### src/rtl/tri_logic_pipe_if.sv
// Handshake bundle for tri_logic_pipe: operand-set input channel, result output
// channel and the delivered-result counter.
interface tri_logic_pipe_if #(
    parameter int WIDTH = 1,
    parameter int NIN   = 3
);
    logic                   in_vld;
    logic                   in_rdy;
    logic [0:NIN*WIDTH-1]   din;
    logic [0:NIN-1]         mask;
    logic                   out_vld;
    logic                   out_rdy;
    logic [0:WIDTH-1]       y;
    logic [7:0]             res_cnt;

    modport master (
        output in_vld, din, mask, out_rdy,
        input  in_rdy, out_vld, y, res_cnt
    );

    modport slave (
        input  in_vld, din, mask, out_rdy,
        output in_rdy, out_vld, y, res_cnt
    );
endinterface

### src/rtl/tri_logic_pipe.sv
// Masked bitwise N-input logic reduction (NAND/AND/NOR/OR/XOR/XNOR) feeding an
// elastic valid/ready register pipeline of STAGES stages.
module tri_logic_pipe #(
    parameter int WIDTH  = 1,
    parameter int NIN    = 3,
    parameter int OP     = 0,
    parameter int STAGES = 1
) (
    input  logic         nclk,
    input  logic         rst,
    tri_logic_pipe_if.slave bus
);

    localparam bit IS_AND = (OP == 0) || (OP == 1);
    localparam bit IS_OR  = (OP == 2) || (OP == 3);
    localparam bit INVERT = (OP == 0) || (OP == 2) || (OP == 5);
    // A masked-off operand is replaced by the identity of the base operator.
    localparam logic [0:WIDTH-1] IDENT = {WIDTH{IS_AND}};

    logic [0:WIDTH-1] comb_y;
    logic [STAGES-1:0] v;
    logic [0:WIDTH-1] data [STAGES];
    logic [STAGES-1:0] stage_rdy;
    logic [STAGES-1:0] src_vld;
    logic [0:WIDTH-1] src_dat [STAGES];
    logic [7:0] res_cnt_q;

    // NOTE: every variable gets a default before any conditional use, so no latch is inferred.
    always_comb begin
        logic [0:WIDTH-1] red;
        logic [0:WIDTH-1] opnd;
        red  = IDENT;
        opnd = IDENT;
        for (int k = 0; k < NIN; k++) begin
            opnd = bus.mask[k] ? bus.din[k*WIDTH +: WIDTH] : IDENT;
            if (IS_AND)     red = red & opnd;
            else if (IS_OR) red = red | opnd;
            else            red = red ^ opnd;
        end
        comb_y = INVERT ? ~red : red;
    end

    // A stage may load when any stage from it to the output is empty, or the
    // output pops: the whole full tail then shifts together with no bubble.
    always_comb begin
        logic tail_full;
        tail_full = 1'b1;
        stage_rdy = '0;
        for (int s = STAGES - 1; s >= 0; s--) begin
            tail_full    = tail_full & v[s];
            stage_rdy[s] = bus.out_rdy | ~tail_full;
        end
    end

    always_comb begin
        src_vld    = '0;
        src_vld[0] = bus.in_vld;
        src_dat[0] = comb_y;
        for (int s = 1; s < STAGES; s++) begin
            src_vld[s] = v[s-1];
            src_dat[s] = data[s-1];
        end
    end

    // NOTE: the data registers are reset too, so y reads 0 during reset instead of stale contents.
    always_ff @(posedge nclk or posedge rst) begin
        if (rst) begin
            v <= '0;
            for (int s = 0; s < STAGES; s++) data[s] <= '0;
        end else begin
            for (int s = 0; s < STAGES; s++) begin
                if (stage_rdy[s]) begin
                    v[s] <= src_vld[s];
                    if (src_vld[s]) data[s] <= src_dat[s];
                end
            end
        end
    end

    always_ff @(posedge nclk or posedge rst) begin
        if (rst)                           res_cnt_q <= 8'd0;
        else if (v[STAGES-1] && bus.out_rdy) res_cnt_q <= res_cnt_q + 8'd1;
    end

    assign bus.in_rdy  = stage_rdy[0];
    assign bus.out_vld = v[STAGES-1];
    assign bus.y       = data[STAGES-1];
    assign bus.res_cnt = res_cnt_q;

endmodule

### src/flat_wrapper.sv
// flat-port wrapper written by rule: the top's interface ports become plain ports
module tri_logic_pipe_flat 
#(
    parameter int WIDTH  = 1,
    parameter int NIN    = 3,
    parameter int OP     = 0,
    parameter int STAGES = 1
)
  (nclk, rst, bus_in_vld, bus_din, bus_mask, bus_out_rdy, bus_in_rdy, bus_out_vld, bus_y, bus_res_cnt);
  tri_logic_pipe_if #(.WIDTH(WIDTH), .NIN(NIN)) bus_i ();
  input  logic nclk;
  input  logic rst;
  input wire logic [$bits(bus_i.in_vld)-1:0] bus_in_vld;
  input wire logic [$bits(bus_i.din)-1:0] bus_din;
  input wire logic [$bits(bus_i.mask)-1:0] bus_mask;
  input wire logic [$bits(bus_i.out_rdy)-1:0] bus_out_rdy;
  output wire logic [$bits(bus_i.in_rdy)-1:0] bus_in_rdy;
  output wire logic [$bits(bus_i.out_vld)-1:0] bus_out_vld;
  output wire logic [$bits(bus_i.y)-1:0] bus_y;
  output wire logic [$bits(bus_i.res_cnt)-1:0] bus_res_cnt;
  assign bus_i.in_vld = bus_in_vld;
  assign bus_i.din = bus_din;
  assign bus_i.mask = bus_mask;
  assign bus_i.out_rdy = bus_out_rdy;
  assign bus_in_rdy = bus_i.in_rdy;
  assign bus_out_vld = bus_i.out_vld;
  assign bus_y = bus_i.y;
  assign bus_res_cnt = bus_i.res_cnt;
  tri_logic_pipe #(.WIDTH(WIDTH), .NIN(NIN), .OP(OP), .STAGES(STAGES)) u_core (.nclk(nclk), .rst(rst), .bus(bus_i));
endmodule
### config.mk
export PLATFORM = ihp-sg13g2
export DESIGN_NAME = tri_logic_pipe_flat
export DESIGN_NICKNAME = d
export VERILOG_FILES = /design/src/rtl/tri_logic_pipe_if.sv /design/src/rtl/tri_logic_pipe.sv /design/src/flat_wrapper.sv
export SDC_FILE = /design/constraint.sdc
export NUM_CORES = 1
export LEC_CHECK = 0
export BUFFER_PORTS_ARGS = -buffer_cell sg13g2_buf_2
export CORE_AREA = 20 20 83 86
export DETAILED_ROUTE_END_ITERATION = 10
export DIE_AREA = 0 0 103 106
export HOLD_SLACK_MARGIN = 0.1
export PLACE_DENSITY = 0.39
export SLEW_MARGIN = 25
export SYNTH_ARGS = -nofsm -noshare
export SYNTH_HDL_FRONTEND = slang
export SYNTH_SLANG_ARGS = --single-unit
### constraint.sdc
create_clock -name nclk -period 1.8 [get_ports nclk]
set_input_delay 0.18 -clock nclk [delete_from_list [all_inputs] [get_ports nclk]]
set_output_delay 0.18 -clock nclk [all_outputs]
set_load 0.02 [all_outputs]
======== After elaboration in Yosys (flattened, before gate mapping) ========
Cells that the tools add are included.
word-level totals
  flip-flop bits (word level) ............. 10
  latch bits .............................. 0
  bits in writable memories ............... 0
  bits in read-only memories .............. 0
  input bits .............................. 10
  output and inout bits ................... 11
  word-level logic and storage cells ...... 14
  memories kept ........................... 0
cells by class
  add/sub/neg operators ................... 1
  multiply operators ...................... 0
  div/mod/pow operators ................... 0
  $lt $le $gt $ge ......................... 0
  eq/ne operators ......................... 0
  shift-type cells ........................ 0
  muxes and demuxes ....................... 3
  bitwise gates (word level) .............. 5
  reductions and logical operators ........ 2
operator list
  cell                                          number
  adder 8 x 1 -> 8 bit (second input constant)  1
  2-to-1 mux 1 bit                              3
  bitwise AND 1 bit                             2
  inverter 1 bit                                2
  AND reduction 2 bit                           1
  logical AND 1 bit                             1
  bitwise OR 1 bit                              1

======== Longest topological paths before layout ========
Gate-level depths: netlist of the first run.
  depth after elaboration ................. 4
  depth in mapped cells ................... 3
  depth with buffers taken out ............ 3

======== Least setup slack after synthesis of the first run ========
Ideal clock, no wire load.
  kind .................................... reg2reg
  start point ............................. register u_core.v (netlist: u_core.bus.out_vld)
  end point ............................... register u_core.res_cnt_q[7] (netlist: u_core.bus.res_cnt[7])
  library setup time ...................... 125 ps
  arrival time ............................ 749 ps
  required time ........................... 1675 ps
  slack ................................... 926 ps
  cell stages (with the launch flop) ...... 4
  buffers on the path ..................... 0
  clock period less this slack ............ 874 ps
  cells stage by stage .................... dfrbpq_1 nand4_1 nor3_1 xor2_1
between the ends
  cells in the longest elaborated chain, start to end .. 1
ends and longest elaborated chain
  item                              line                  text
  start: declaration                tri_logic_pipe.sv:21  logic [STAGES-1:0] v;
  start signal: indexed assignment  tri_logic_pipe.sv:73  v[s] <= src_vld[s];
  logical AND 1 bit                 tri_logic_pipe.sv:82  else if (v[STAGES-1] && bus.out_rdy) res_cnt_q <= res_cnt_q + 8'd1;
  end signal: assignment            tri_logic_pipe.sv:82
  end: declaration                  tri_logic_pipe.sv:26  logic [7:0] res_cnt_q;
Every way passes these cells.
A chain may end at the register's enable or synchronous reset.

======== Final worst setup path of the first run ========
Ends and elaborated chain as after synthesis.

==> metrics.yaml, run 1 <==
cp-end-kind: "flip-flop"
clockBufferDepth: 2
drive_above_1_share_pct: 36.5
dieArea_sq_mm: 0.0109
yosysMostFrequentCell: "dfrbpq_1"
fillers: 278
cp.required_ns: 1.84
regArea_sq_um: 490
drtAntennaViolNets: 0
synth-seq-cells: 10
ys_warn_count: 1
cts_made_buffers: 3
skew_ns: 0.00128
drv_fanout: 0
gr-total-overflow: 0
p_total_uw: 670
cts-root-buf: "buf_2"
path_max_fanout: 6
crit_arrival_ns: 0.95
clk-insertion-delay-late_ns: 0.16
track_usage_pct: 2.13
finalNonFillerCells: 63
avgSynthCellArea_sq_um: 20.4
cts_resized: 0
drt-initial-drc-count: 2
viasPerCell: 5.13
dr.pass1.iters: 2
drc: 0
critPathLaunchType: "flip-flop"
p_leak_nw: 173
place_congestion: 0.518
synth_common_cells: "dfrbpq_1, xnor2_1, nand2b_1, nand2_1, nand3_1"
cp_slowest_cell: "dfrbpq_1"
critPathTopFamily: "simple AND/OR/NAND/NOR gates"
period_share_pct: 50.9
io_buffers: 20
timing.fmax_ghz: 1.09
yosysTopAreaCell: "dfrbpq_1"
dp_cells: 60
setup_viol: 0
yosysTopAreaCellShare_pct: 61.5
post-dp-hpwl_um: 1260
critical_path_class: "flip-flop to flip-flop"
tightest_slew_ns: 0.229
crit_buf_inv: 0
die_x_um: 103
powerDensity_mw_per_mm2: 662
core_sq_mm: 0.00377
hold_viol: 0
hp-class: "input port to flip-flop"
cpPeakStageDelay_ns: 0.24
netlist_area_sq_um: 797
synthCells: 39
report.final.slew_viol_count: 0
synth_fp_nets: 49
ys_types: 12
multiInputGateArea_sq_um: 296
path_clk_slew_ns: 0.06
maxCapViolCount: 0
drt_wl_total_um: 1480
rows: 16
synthTopCellsByArea: "dfrbpq_1, xnor2_1, nand2b_1, nand3_1, nand2_1"
antenna_found_initial: 0
cts_tree: "built"
io-pin-count: 21
initial_core_util_pct: 21.1
slew_headroom_pct: 90.9
rsz0062_at_grt: "false"
syn2layout_area_growth_pct: 27.1
status: "completed"
wl_per_cell_um: 23.6
timing.final.crit_period_ns: 0.916
final_core_util_pct: 26.8
die_h_um: 106
fin_setup_tns_ns: 0
synth_ff_type: "dfrbpq_1"
tapCellCount: 0
htree_levels: 1
post-cts-setup-buffers: 0
antenna_cells: 0
grt_start_max_net_pins: 9
worstPathCellList: "nand4_1 -> nor3_1 -> xor2_1"
vias: 323
first_global_vias: 387
cts.sinks: 10
nets: 75
seq_area_frac_synth_pct: 61.5
peakVddDrop_uv: 1390
holdWs_ns: 0.182
grt_pass1_wl_um: 2310
holdBufCountCts: 0
kinds of logic after synthesis:
kind of cell,synth area share (%)
mux,2.28
buf+inv,1.37
flops,61.5
simple gates,20.3
xor+xnor,14.6
power breakdown:
| part | internal [mW] | switching [mW] |
|---|---|---|
| clock network | 0.0331 | 0.0434 |
| registers | 0.391 | 0.0446 |
| logic | 0.0758 | 0.0821 |
per-stage QoR:
| step | worst slack, ns | area, sq um |
|---|---|---|
| after global placement | 0.879 | 985 |
| after global routing | 0.819 | 1010 |
| after detailed placement | 0.882 | 985 |
| final | 0.884 | 1010 |
| after floorplan | 0.926 | 797 |
| after CTS | 0.880 | 1010 |
worst paths after layout:
kind | slack [ns] | from | cells past startpoint | end
min | 0.18 | bus_in_vld | 2 | u_core.bus.out_vld
max reg2reg | 0.88 | u_core.bus.out_vld | 3 | u_core.bus.res_cnt[7]
min in group asynchronous | 0.25 | rst | 2 | u_core.bus.res_cnt[0]
max | 0.88 | u_core.bus.out_vld | 3 | u_core.bus.res_cnt[7]
min reg2reg | 0.28 | u_core.bus.res_cnt[7] | 1 | u_core.bus.res_cnt[7]
max in group asynchronous | 1.26 | rst | 3 | u_core.bus.res_cnt[3]
flip-flops by register name, indices dropped and copies added (netlist names):
register,count
u_core.bus.res_cnt,8
u_core.bus.y,1
u_core.bus.out_vld,1
cell usage in the layout (no fill, tap or decap), drive strengths merged:
master	count
mux2	1
xor2	2
nand2b	5
buf	24
nand2	4
and4	1
nand3	4
nand4	1
nor3	2
xnor2	6
nor2	1
inv	2
dfrbpq	10
metal layers:
metal / wire (um) / GRT usage (%)
Metal2: 613 / 3.59
Metal3: 870 / 4.71
Metal4: 0 / 0
Metal5: 0 / 0
final cells by class:
class                           instances  share of cell area, %
Timing Repair Buffer                   21                   18.6
Inverter                                2                   1.08
Sequential cell                        10                   48.4
Clock buffer                            3                   2.69
Multi-Input combinational cell         27                   29.2
Note: power is estimated with default switching activity, not from simulation.
==> run 2, diff against run 1 <==
PLACE_DENSITY = 0.41   (was 0.39)
clock period = 0.8 ns   (was 1.8 ns; I/O delays follow)
==> run 2 against run 1 <==
  * Final cell count is 16% higher
  * Maximum frequency is 20% higher
  * Via count is 6.5% higher
  * Worst setup slack worse by 0.85 ns
  * Non-clock buffer count is 9 higher
  * Power is 140% higher
  * Critical endpoint is now u_core.bus.res_cnt[4]
  * Largest cell class unchanged
==> metrics.yaml, run 2 (same netlist as run 1, synthesis figures left out) <==
status: "completed"
cts_tree: "built"
dr.pass1.iters: 2
holdPathStages: 3
internal-power_mw: 1.19
cp.required_ns: 0.85
final_cell_mix: "buf_2, buf_1, dfrbpq_1"
path_clk_slew_ns: 0.06
drt_wl_total_um: 1650
powerDensity_mw_per_mm2: 1440
hold_viol: 0
io-pin-count: 21
maxCapViolCount: 0
fin_setup_tns_ns: 0
combPwrFrac_pct: 28.8
clk-insertion-delay-late_ns: 0.16
wl_per_cell_um: 22.6
track_usage_pct: 2.24
rrSetupSlack_ns: 0.03
htree_levels: 1
cts.sinks: 10
timing.fmax_ghz: 1.31
io_buffers: 20
finalInstanceArea_sq_mm: 0.00112
post-dp-hpwl_um: 1300
slew_headroom_pct: 93.1
path_max_fanout: 4
cp-end-kind: "flip-flop"
first_global_vias: 380
grt_start_max_net_pins: 9
critical_path_class: "flip-flop to flip-flop"
wl_metal2_um: 761
largest_reg_flops: 8
clockBufferDepth: 2
gr-total-overflow: 0
antenna_cells: 0
placed_area_sq_mm: 0.00102
period_share_pct: 95.8
critPathLaunchType: "flip-flop"
p_total_mw: 1.61
place_congestion: 0.514
grt_pass1_wl_um: 2410
switching_power_uw: 422
tapCellCount: 0
die_x_um: 103
drt-initial-drc-count: 25
setup_viol: 0
crit_arrival_ns: 0.82
timing.final.crit_period_ns: 0.766
switching_share_pct: 26.1
report.final.slew_viol_count: 0
power_frac_seq_pct: 58.7
tightest_slew_ns: 0.174
dieArea_sq_mm: 0.0109
cts-root-buf: "buf_2"
drv_fanout: 0
drc: 0
final_core_util_pct: 29.7
drive_above_1_share_pct: 42.5
skew_ns: 0.000316
core_sq_mm: 0.00377
final_common_cell: "buf_2"
rsz0062_at_grt: "true"
antenna_found_initial: 0
vias: 344
worstRegToRegCells: 4
wl_metal3_um: 890
rows: 16
metal4_length_um: 0
viasPerCell: 4.71
initial_core_util_pct: 21.1
nets: 84
peakVddDrop_uv: 5250
syn2layout_area_growth_pct: 40.5
die_h_um: 106
p_leak_nw: 168
cts_made_buffers: 3
hp-class: "input port to flip-flop"
clockPowerShare_pct: 12.6
drtAntennaViolNets: 0
[run 2: worst paths after layout]
check	startpoint	end
setup / recovery	u_core.bus.out_vld	u_core.bus.res_cnt[4]
hold / removal	bus_out_rdy	u_core.bus.res_cnt[0]
setup reg to reg	u_core.bus.out_vld	u_core.bus.res_cnt[4]
hold reg to reg	u_core.bus.res_cnt[7]	u_core.bus.res_cnt[7]
max in group asynchronous	rst	u_core.bus.res_cnt[4]
min in group asynchronous	rst	u_core.bus.out_vld
[run 2: power by group through the flow]
stage                     Clock (mW)  Sequential [mW]  Combinational, mW
after floorplan                    0             1.08              0.120
final                          0.203            0.946              0.464
after global routing           0.225            0.955              0.514
after global placement             0            0.972              0.439
after detailed placement           0            0.974              0.438
after CTS                      0.209            0.962              0.443
[run 2: stage by stage]
stage                     cells  hold WS [ns]  setup WS [ns]
after floorplan              39         0.177        0.00176
after global placement       64         0.250         0.0257
after detailed placement     64         0.248         0.0115
after CTS                    69         0.130       0.000253
after global routing         73         0.141       -0.00433
final                        73         0.129         0.0338
[run 2: cell type report]
| type | count | area [sq um] |
|---|---|---|
| Inverter | 2 | 10.9 |
| Multi-Input combinational cell | 27 | 310 |
| Timing Repair Buffer | 30 | 269 |
| Sequential cell | 10 | 495 |
| Clock buffer | 4 | 34.5 |
| Fill cell | 275 | 2650 |
[run 2: layer usage]
| layer | GRT usage, % | vias up | part of all wire (%) |
|---|---|---|---|
| Metal5 | 0 | - | 0 |
| Metal2 | 4.37 | 141 | 46 |
| Metal4 | 0 | 0 | 0 |
| Metal3 | 4.54 | 0 | 54 |
| Metal1 | - | 203 | - |
[run 2: repair_timing]
item	4_1_cts	5_1_grt
hold endpoints to repair	1	0
hold buffers	1	0
endpoints found under the setup margin	0	3
setup buffers	0	4
resized for setup	0	3
[run 2: critical path, cell delays in order, from the launching register on]
cell and delay (ns):
dfrbpq_2 0.20, buf_2 0.08, and4_1 0.18, nand3_1 0.10
xnor2_1 0.10
==> run 3, diff against run 2 <==
RECOVER_POWER = 100   (was not set)
==> run 3 against run 2 <==
  * Largest power group unchanged
  * Via count down 1.2%
  * Final cell count did not move
  * Power fell by 0.24%
  * Core utilization barely moved
  * Wire length about the same
  * Combinational power is essentially flat
  * Critical endpoint unchanged
  * Maximum frequency up 0.11%
  * Sequential share of layout area grew 0.072 points
  * Worst setup slack better by 0.00081 ns
==> metrics.yaml, run 3 (same netlist as run 1, synthesis figures left out) <==
path_clk_slew_ns: 0.06
track_usage_pct: 2.24
cts-root-buf: "buf_2"
cp_slowest_cell: "dfrbpq_2"
r2r-start: "u_core.bus.out_vld"
rows: 16
metal4_length_um: 0
report.final.slew_viol_count: 0
cts_made_buffers: 3
cp-end-kind: "flip-flop"
slew_headroom_pct: 90.8
fillers: 276
skew_ns: 0.00329
rsz0062_at_grt: "true"
tightest_slew_ns: 0.230
wl_metal2_um: 766
drv_fanout: 0
die_h_um: 106
largest_reg_flops: 8
drc: 0
wl_per_cell_um: 22.6
final_cell_mix: "buf_2, buf_1, dfrbpq_1"
first_global_vias: 380
cts.sinks: 10
critPathLaunch: "u_core.bus.out_vld"
drt-initial-drc-count: 20
drive_above_1_share_pct: 41.1
syn2layout_area_growth_pct: 40.3
htree_levels: 1
antenna_cells: 0
fin_setup_tns_ns: 0
core_sq_mm: 0.00377
clockBufferDepth: 2
dp_cells: 64
crit_buf_inv: 1
nets: 84
grt_pass1_wl_um: 2410
maxCapViolCount: 0
vias: 340
powerDensity_mw_per_mm2: 1440
antenna_found_initial: 0
min_from: "bus_out_rdy"
place_congestion: 0.514
io-pin-count: 21
crit_arrival_ns: 0.82
path_max_fanout: 4
viasPerCell: 4.66
tapCellCount: 0
cp.required_ns: 0.85
drt_wl_total_um: 1650
setup_viol: 0
io_buffers: 20
dr.pass1.iters: 2
critPathTopFamily: "simple AND/OR/NAND/NOR gates"
period_share_pct: 95.7
cts_tree: "built"
die_x_um: 103
final_common_cell: "buf_2"
critPathLaunchType: "flip-flop"
drtAntennaViolNets: 0
clk-insertion-delay-late_ns: 0.16
post-dp-hpwl_um: 1300
peakVddDrop_uv: 5180
gr-total-overflow: 0
finalNonFillerCells: 73
timing.fmax_ghz: 1.31
p_leak_nw: 168
initial_core_util_pct: 21.1
top_layer_used: "Metal3"
grt_start_max_net_pins: 9
timing.final.crit_period_ns: 0.765
cpPeakStageDelay_ns: 0.20
critical_path_class: "flip-flop to flip-flop"
dieArea_sq_mm: 0.0109
worstPathCellList: "buf_2 -> and4_1 -> nand3_1 -> xnor2_1"
status: "completed"
hp-class: "input port to flip-flop"
hold_viol: 0
wl_metal3_um: 886
-- run 3: cell count changes in the layout (fill, tap and decap cells not counted) --
| cell | before | now |
|---|---|---|
| buf_2 | 26 | 25 |
| buf_1 | 7 | 8 |
-- run 3: worst reg2reg max path: cells and delay by family, from the launching register on --
family                 cells  stage delay (ns)
flip-flops                 1             0.20
AND/OR/NAND/NOR            2             0.28
XOR/XNOR                   1             0.10
buffers and inverters      1             0.08
-- run 3: final timing paths --
| path | cells past startpoint | slack (ns) | to |
|---|---|---|---|
| worst max-delay path | 4 | 0.03 | u_core.bus.res_cnt[4] |
| worst min-delay path | 3 | 0.13 | u_core.bus.res_cnt[0] |
| worst max register to register | 4 | 0.03 | u_core.bus.res_cnt[4] |
| worst min register to register | 1 | 0.29 | u_core.bus.res_cnt[7] |
| max in group asynchronous | 3 | 0.36 | u_core.bus.res_cnt[4] |
| min in group asynchronous | 2 | 0.15 | u_core.bus.out_vld |
-- run 3: repair_timing --
| action | 4_1_cts | 5_1_grt |
|---|---|---|
| gates resized for setup | 0 | 3 |
| hold buffers | 1 | 0 |
| endpoints found under the hold margin | 1 | 0 |
| setup buffers | 0 | 4 |
| setup endpoints to repair | 0 | 3 |
-- run 3: layout make-up --
class	instances	area, sq um	share of cell area, %
repair buffers	30	267	23.9
flip-flops and latches	10	495	44.3
multi-input cells	27	310	27.8
clock buffers	4	34.5	3.08
inverters	2	10.9	0.974
-- run 3: report_power, final --
group          total [mW]  internal (mW)  switching [mW]
sequential          0.946          0.889          0.0571
combinational       0.463          0.213           0.250
clock               0.199         0.0887           0.110
-- run 3: per-stage QoR --
| stage | util (%) | setup slack, ns | area, sq um | power, mW | hold slack [ns] |
|---|---|---|---|---|---|
| after CTS | 28.4 | 0.000253 | 1070 | 1.61 | 0.130 |
| after floorplan | - | 0.00176 | 802 | 1.20 | 0.177 |
| final | 29.6 | 0.0346 | 1120 | 1.61 | 0.132 |
| after detailed placement | 27.1 | 0.0115 | 1020 | 1.41 | 0.248 |
| after global placement | 27.1 | 0.0257 | 1020 | 1.41 | 0.250 |
| after global routing | 29.6 | -0.00433 | 1120 | 1.69 | 0.139 |
-- run 3: layer usage --
| metal | GRT usage, % | vias up |
|---|---|---|
| Metal1 | - | 203 |
| Metal2 | 4.37 | 137 |
| Metal3 | 4.54 | 0 |
| Metal4 | 0 | 0 |
| Metal5 | 0 | - |
